## src/rtl/bcd_conv_scheduler.sv

```systemverilog
// Round-robin scheduler that time-shares one binary-to-BCD converter among
// NREQ requesters and holds a {tens,ones} result register per requester.
module bcd_conv_scheduler #(
    parameter int NREQ     = 3,
    parameter int CONV_LAT = 1
) (
    input  logic                clk,
    input  logic                reset_n,
    input  logic [NREQ-1:0]     req,
    input  logic [6*NREQ-1:0]   bin_in,
    output logic [5:0]          conv_bin,
    input  logic [3:0]          conv_hundred,
    input  logic [3:0]          conv_tens,
    input  logic [3:0]          conv_ones,
    output logic [NREQ-1:0]     grant,
    output logic [NREQ-1:0]     ack,
    output logic [8*NREQ-1:0]   bcd_out,
    output logic                range_err,
    output logic                busy
);

    localparam int PW = (NREQ < 2) ? 1 : $clog2(NREQ);
    localparam int CW = (CONV_LAT < 1) ? 1 : $clog2(CONV_LAT + 1);

    typedef enum logic [1:0] {
        IDLE,
        WAIT,
        DONE
    } state_t;

    state_t        state;
    state_t        state_nx;
    logic [PW-1:0] ptr;
    logic [PW-1:0] cur;
    logic [PW-1:0] sel;
    logic          found;
    logic [CW-1:0] cnt;

    // Round-robin pick: first requester above the last-served one, with wrap.
    always_comb begin
        sel   = ptr;
        found = 1'b0;
        for (int i = 1; i <= NREQ; i++) begin
            if (!found && req[PW'((int'(ptr) + i) % NREQ)]) begin
                found = 1'b1;
                sel   = PW'((int'(ptr) + i) % NREQ);
            end
        end
    end

    // NOTE: sequential state uses non-blocking assignments so every flop
    // samples pre-edge values regardless of process evaluation order.
    always_ff @(posedge clk or negedge reset_n) begin
        if (!reset_n) begin
            state <= IDLE;
        end else begin
            state <= state_nx;
        end
    end

    always_comb begin
        // NOTE: default first so no path leaves state_nx unassigned (no latch).
        state_nx = state;
        unique case (state)
            IDLE:    if (found) state_nx = WAIT;
            WAIT:    if (cnt == '0) state_nx = DONE;
            DONE:    state_nx = IDLE;
            default: state_nx = IDLE;
        endcase
    end

    always_comb begin
        busy = (state != IDLE);
    end

    // NOTE: the per-requester result registers are cleared on reset because the
    // display must show zeros after reset, not stale digits.
    always_ff @(posedge clk or negedge reset_n) begin
        if (!reset_n) begin
            conv_bin  <= '0;
            grant     <= '0;
            ack       <= '0;
            bcd_out   <= '0;
            range_err <= 1'b0;
            ptr       <= PW'(NREQ - 1);
            cur       <= '0;
            cnt       <= '0;
        end else begin
            unique case (state)
                IDLE: begin
                    if (found) begin
                        grant    <= NREQ'(1) << sel;
                        cur      <= sel;
                        conv_bin <= bin_in[6*int'(sel) +: 6];
                        cnt      <= CW'(CONV_LAT);
                    end
                end
                WAIT: begin
                    if (cnt == '0) begin
                        bcd_out[8*int'(cur) +: 8] <= {conv_tens, conv_ones};
                        ack       <= NREQ'(1) << cur;
                        // A hundreds digit can only appear if the converter saw >99.
                        range_err <= (conv_bin > 6'd59) || (conv_hundred != 4'd0);
                        grant     <= '0;
                        ptr       <= cur;
                    end else begin
                        cnt <= cnt - 1'b1;
                    end
                end
                DONE: begin
                    ack       <= '0;
                    range_err <= 1'b0;
                end
                default: ;
            endcase
        end
    end

endmodule

```

## config.mk

```make
export PLATFORM = ihp-sg13g2
export DESIGN_NAME = bcd_conv_scheduler
export DESIGN_NICKNAME = d
export VERILOG_FILES = /design/src/rtl/bcd_conv_scheduler.sv
export SDC_FILE = /design/constraint.sdc
export NUM_CORES = 1
export LEC_CHECK = 0
export BUFFER_PORTS_ARGS = -buffer_cell sg13g2_buf_2
export CAP_MARGIN = 5
export CORE_MARGIN = 20
export CORE_UTILIZATION = 40
export CTS_BUF_LIST = sg13g2_buf_2 sg13g2_buf_4 sg13g2_buf_8
export DETAILED_ROUTE_END_ITERATION = 10
export PLACE_DENSITY = 0.7
export SLEW_MARGIN = 20
export SYNTH_ARGS = -nofsm -noshare
export SYNTH_HDL_FRONTEND = slang
export SYNTH_SLANG_ARGS = --single-unit
```

## constraint.sdc

```tcl
create_clock -name clk -period 1.1 [get_ports clk]
set_clock_uncertainty 0.15 [all_clocks]
set_input_delay 0.165 -clock clk [delete_from_list [all_inputs] [get_ports clk]]
set_output_delay 0.165 -clock clk [all_outputs]
set_load 0.01 [all_outputs]
```

* Yosys cells after proc, flatten, opt, wreduce, memory -nomap -nowiden
Cells that the tools add are included.
** Cells by class
- $add $sub $neg :: 5
- $mul :: 1
- Divide/modulo/power cells :: 3
- $lt $le $gt $ge :: 4
- Equal/unequal tests :: 4
- Shifts and indexed selects :: 5
- Muxes and demuxes :: 29
- Bitwise logic cells :: 1
- Reduce and logical (&&, ||, !) cells :: 16
** Operators with widths (count)
- remainder unit 32 x 3 -> 32 bit, second input constant :: 3
- negator 5 -> 33 bit :: 1
- variable shift 8 x 33 -> 24 bit, first input constant :: 1
- indexed part select 8 x 33 -> 24 bit :: 1
- bitwise mux 24 bit :: 1
- indexed part select 18 x 6 -> 6 bit :: 1
- less-than comparator 2 x 4 -> 1 bit, second input constant :: 3
- 2-to-1 mux 1 bit :: 12
- one-hot mux 3 bit (2 select lines) :: 2
- 2-to-1 mux 2 bit :: 5
- AND reduction 2 bit :: 5
- 2-to-1 mux 3 bit :: 3
- adder 2 x 2 -> 3 bit, second input constant :: 2
- binary-select mux 1 bit (select 2 bit) :: 3
- > comparator 6 bit, second input constant :: 1
- nonzero test 2 bit :: 3
- << shifter 1 x 2 -> 3 bit, first input constant :: 2
- multiplier 2 x 2 -> 4 bit, first input constant :: 1
- != test 2 bit, second input constant :: 2
- one-hot mux 1 bit (2 select lines) :: 2
- one-hot mux 2 bit (2 select lines) :: 1
- nonzero test 4 bit :: 1
- adder 2 x 1 -> 3 bit, second input constant :: 1
- AND reduction 3 bit :: 1
- 8 further kinds :: 10
** Storage, ports and cells
- Bits in registers :: 44

* Depth between registers and ports, before layout
- Word-level depth :: 15
- Depth in mapped cells :: 6

* Least setup slack after synthesis
OpenSTA, ideal clock, no wires.
- Path kind :: reg-to-reg
- Start point :: register state[0]
- End point :: register bcd_out[16]
- Arrival :: 0.948 ns
- Slack :: -0.120 ns
- Cell stages (with the launch flop) :: 6
- Clock period less this slack :: 1.220 ns
- Cell sequence :: dfrbpq_1 -> nor2b_2 -> nand2_2 -> buf_8 -> nor3_2 -> mux2_1
** Between the ends
- Cells in the longest elaborated chain, start to end :: 2
** Ends and longest elaborated chain
- start: declaration :: line 31 : state_t state;
- start signal: assignment :: line 57 : state <= state_nx;
- equality test 2 x 1 -> 1 bit :: line 89 : unique case (state)
- AND reduction 2 bit (no source line)
- end signal: indexed assignment :: line 100 : bcd_out[8*int'(cur) +: 8] <= {conv_tens, conv_ones};
- end: declaration :: line 17 : output logic [8*NREQ-1:0] bcd_out,
Every way passes these cells.
A chain may end at the register's enable or synchronous reset.

* Final worst setup path
- Start point :: register state[0]
- End point :: register cur[0]
** Between the ends
- Cells in the longest elaborated chain, start to end :: 2
** Ends and longest elaborated chain
- zero test 2 bit :: line 89
- AND reduction 2 bit (no source line)
- end signal: assignment :: line 93 : cur <= sel;
- end: declaration :: line 34 : logic [PW-1:0] cur;
Every way passes these cells.

==> results.json <==
{
  "routedLengthmetal2_um": 3770,
  "worst_slack_ps": -35.3,
  "ant_nets": 0,
  "min_to": "conv_bin[2]",
  "via_per_inst": 5.38,
  "arrival_ps": 1100,
  "critPathLaunchType": "register",
  "setup_viol": 20,
  "cts.sinks": 44,
  "clk_pin_slew_ps": 40,
  "finalCritPeriodShare_pct": 103,
  "synth.cell_area_sq_mm": 0.00343,
  "first_pass_iters": 4,
  "wirelength_um": 7810,
  "worst_pin_slew_ps": 193,
  "rrSetupSlack_ps": -40,
  "gp_congestion": 0.623,
  "synthFlopType": "dfrbpq_1",
  "layout_commonest_cell": "buf_2",
  "coreArea_sq_mm": 0.00801,
  "wl_metal4_um": 129,
  "first_global_vias": 1720,
  "synth.distinct_cells": 27,
  "clock_latency_ps": 230,
  "crit-reg2reg-launch": "state[0]",
  "ys_ff_latch": 44,
  "die_w_um": 133,
  "syn_nets": 191,
  "gr-total-overflow": 0,
  "drv_fanout": 0,
  "synth_area_leaders": "dfrbpq_1, mux2_1, a22oi_1",
  "die_area_sq_mm": 0.0176,
  "port_buffers": 72,
  "fin_nets": 334,
  "fin_cells": 301,
  "syn_inst": 156,
  "cts_buffers": 9,
  "ios": 73,
  "dp_hpwl_um": 5900,
  "synth_top_area_cell": "dfrbpq_1",
  "route.vias.total": 1620,
  "fin_setup_tns_ps": -392,
  "grt_pass1_wl_um": 11700,
  "p_leak_uw": 0.229,
  "worstPathMaxFanout": 4,
  "taps": 0,
  "area_growth_pct": 45.3,
  "crit_type": "register to register",
  "avgSynthCellArea_sq_um": 22.0,
  "rsz0062_at_grt": "true",
  "hold_depth": 3,
  "fin_total_pwr_uw": 6380,
  "wl_per_cell_um": 26.0,
  "final_cell_mix": "buf_2, dfrbpq_1, buf_1",
  "hold_slack_ps": 20.4,
  "die_y_um": 133,
  "power_density_mw_per_mm2": 1280,
  "cp-end-kind": "register",
  "relSlewSlack_pct": 92.3,
  "start_util_pct": 42.9,
  "yosys_warnings": 1,
  "cp_data_required_time_ps": 1070,
  "antenna_found_initial": 0,
  "r2r_cells": 6,
  "grt_max_degree": 9,
  "grt-busiest-layer": "Metal2",
  "rows": 23,
  "drive_above_1_share_pct": 37.9,
  "status": "complete, but fails checks",
  "metal2_usage_pct": 13.9,
  "finalMaxSlewViolations": 0,
  "drt-initial-drc-count": 102,
  "wl_metal3_um": 3910,
  "fin_util_pct": 62.3,
  "fmax_mhz": 881,
  "ys_seq_area_share_pct": 62.8,
  "grtUsagemetal3_pct": 10.8,
  "violations": "setup timing",
  "n_antenna_cell": 0,
  "dp_cells": 262,
  "grtUsagemetal4_pct": 0,
  "min_from": "bin_in[2]",
  "netlist.area_leader.share_pct": 62.8,
  "min_period_ps": 1140,
  "report.final.hold_viol_count": 0,
  "max_cap_violations": 0,
  "globalRouteTotalUtil_pct": 6.09,
  "r2r_end": "cur[0]",
  "hold_class": "primary input to register",
  "clock-root-buffer": "buf_4",
  "ir_drop_mv": 10.6,
  "worst_setup_path_startpoint": "state[0]",
  "drc_errors": 0,
  "htreeDepth": 3,
  "clock_path_buffers": 2,
  "cts_tree": "built"
}
[area by class of cell]
| class | instances | area [sq um] |
|---|---|---|
| fillers | 410 | 3020 |
| flip-flops and latches | 44 | 2160 |
| repair buffers | 136 | 1420 |
| multi-input cells | 97 | 1190 |
| clock buffers | 9 | 131 |
| inverters | 11 | 61.7 |
| clock inverters | 4 | 21.8 |
[sequential cells by signal, summed over array words and instances (netlist names)]
| register | flops |
|---|---|
| ack | 3 |
| bcd_out | 24 |
| cnt | 1 |
| conv_bin | 6 |
| cur | 2 |
| grant | 3 |
| ptr | 2 |
| range_err | 1 |
| state | 2 |
[synthesized netlist by cell type, types with 2 or more instances]
cell       n
nor2b_1    6
buf_1      2
and2_1     2
a21o_1     5
mux2_1    24
nor2_1     3
nor3_2     2
o21ai_1    2
a22oi_1   14
dfrbpq_1  44
nand3_1    4
nor3_1     2
nand2_1    5
inv_1     10
a21oi_1   10
nand2b_1   9
nand4_1    2
[worst max-delay path by stage]
stage | cells past startpoint | end | slack (ps)
3_5_place_dp | 5 | conv_bin[2] | -150
4_1_cts | 6 | bcd_out[0] | -40
5_1_grt | 6 | bcd_out[3] | -80
3_3_place_gp | 6 | conv_bin[3] | -50
2_1_floorplan | 5 | bcd_out[16] | -120
6_report | 6 | cur[0] | -40
[repair_timing]
| item | CTS | global route |
|---|---|---|
| setup buffers | 4 | 4 |
| gates cloned | 0 | 0 |
| pin swaps | 2 | 19 |
| hold buffers | 17 | 1 |
| gates resized for setup | 3 | 10 |
| setup endpoints to repair | 24 | 35 |
| hold endpoints to repair | 29 | 1 |
[cells by family after synthesis]
kind of cell           Yosys count  synth area share [%]
buffers and inverters           15                  3.17
AO/OA/AOI/OAI                   31                  9.44
AND/OR/NAND/NOR                 41                  11.4
multiplexers                    25                  13.3
flip-flops                      44                  62.8
[metal layers]
layer / vias to the layer above / share of wire [%]
Metal3: 31 / 50
Metal2: 713 / 48
Metal5: - / 0
Metal4: 0 / 1.7
Metal1: 876 / -
[per-stage QoR]
step / cell area (sq um) / setup WS (ps)
6_report: 4990 / -35.3
5_1_grt: 4990 / -82.7
4_1_cts: 4910 / -37.2
3_5_place_dp: 4440 / -146
3_3_place_gp: 4440 / -52.1
2_1_floorplan: 3440 / -119
[power by group]
group          total, uW  switching [uW]  internal, uW
Clock                657             345           311
Sequential          3520             299          3230
Combinational       2200             939          1260
[worst max-delay path: stages, from the launching register on]
cell and delay [ps]:
dfrbpq_2 190, buf_1 80, or2_2 140, or2_2 170, buf_2 90, buf_1 80, a21o_1 120
No activity file was read; power rests on OpenSTA's default activity.
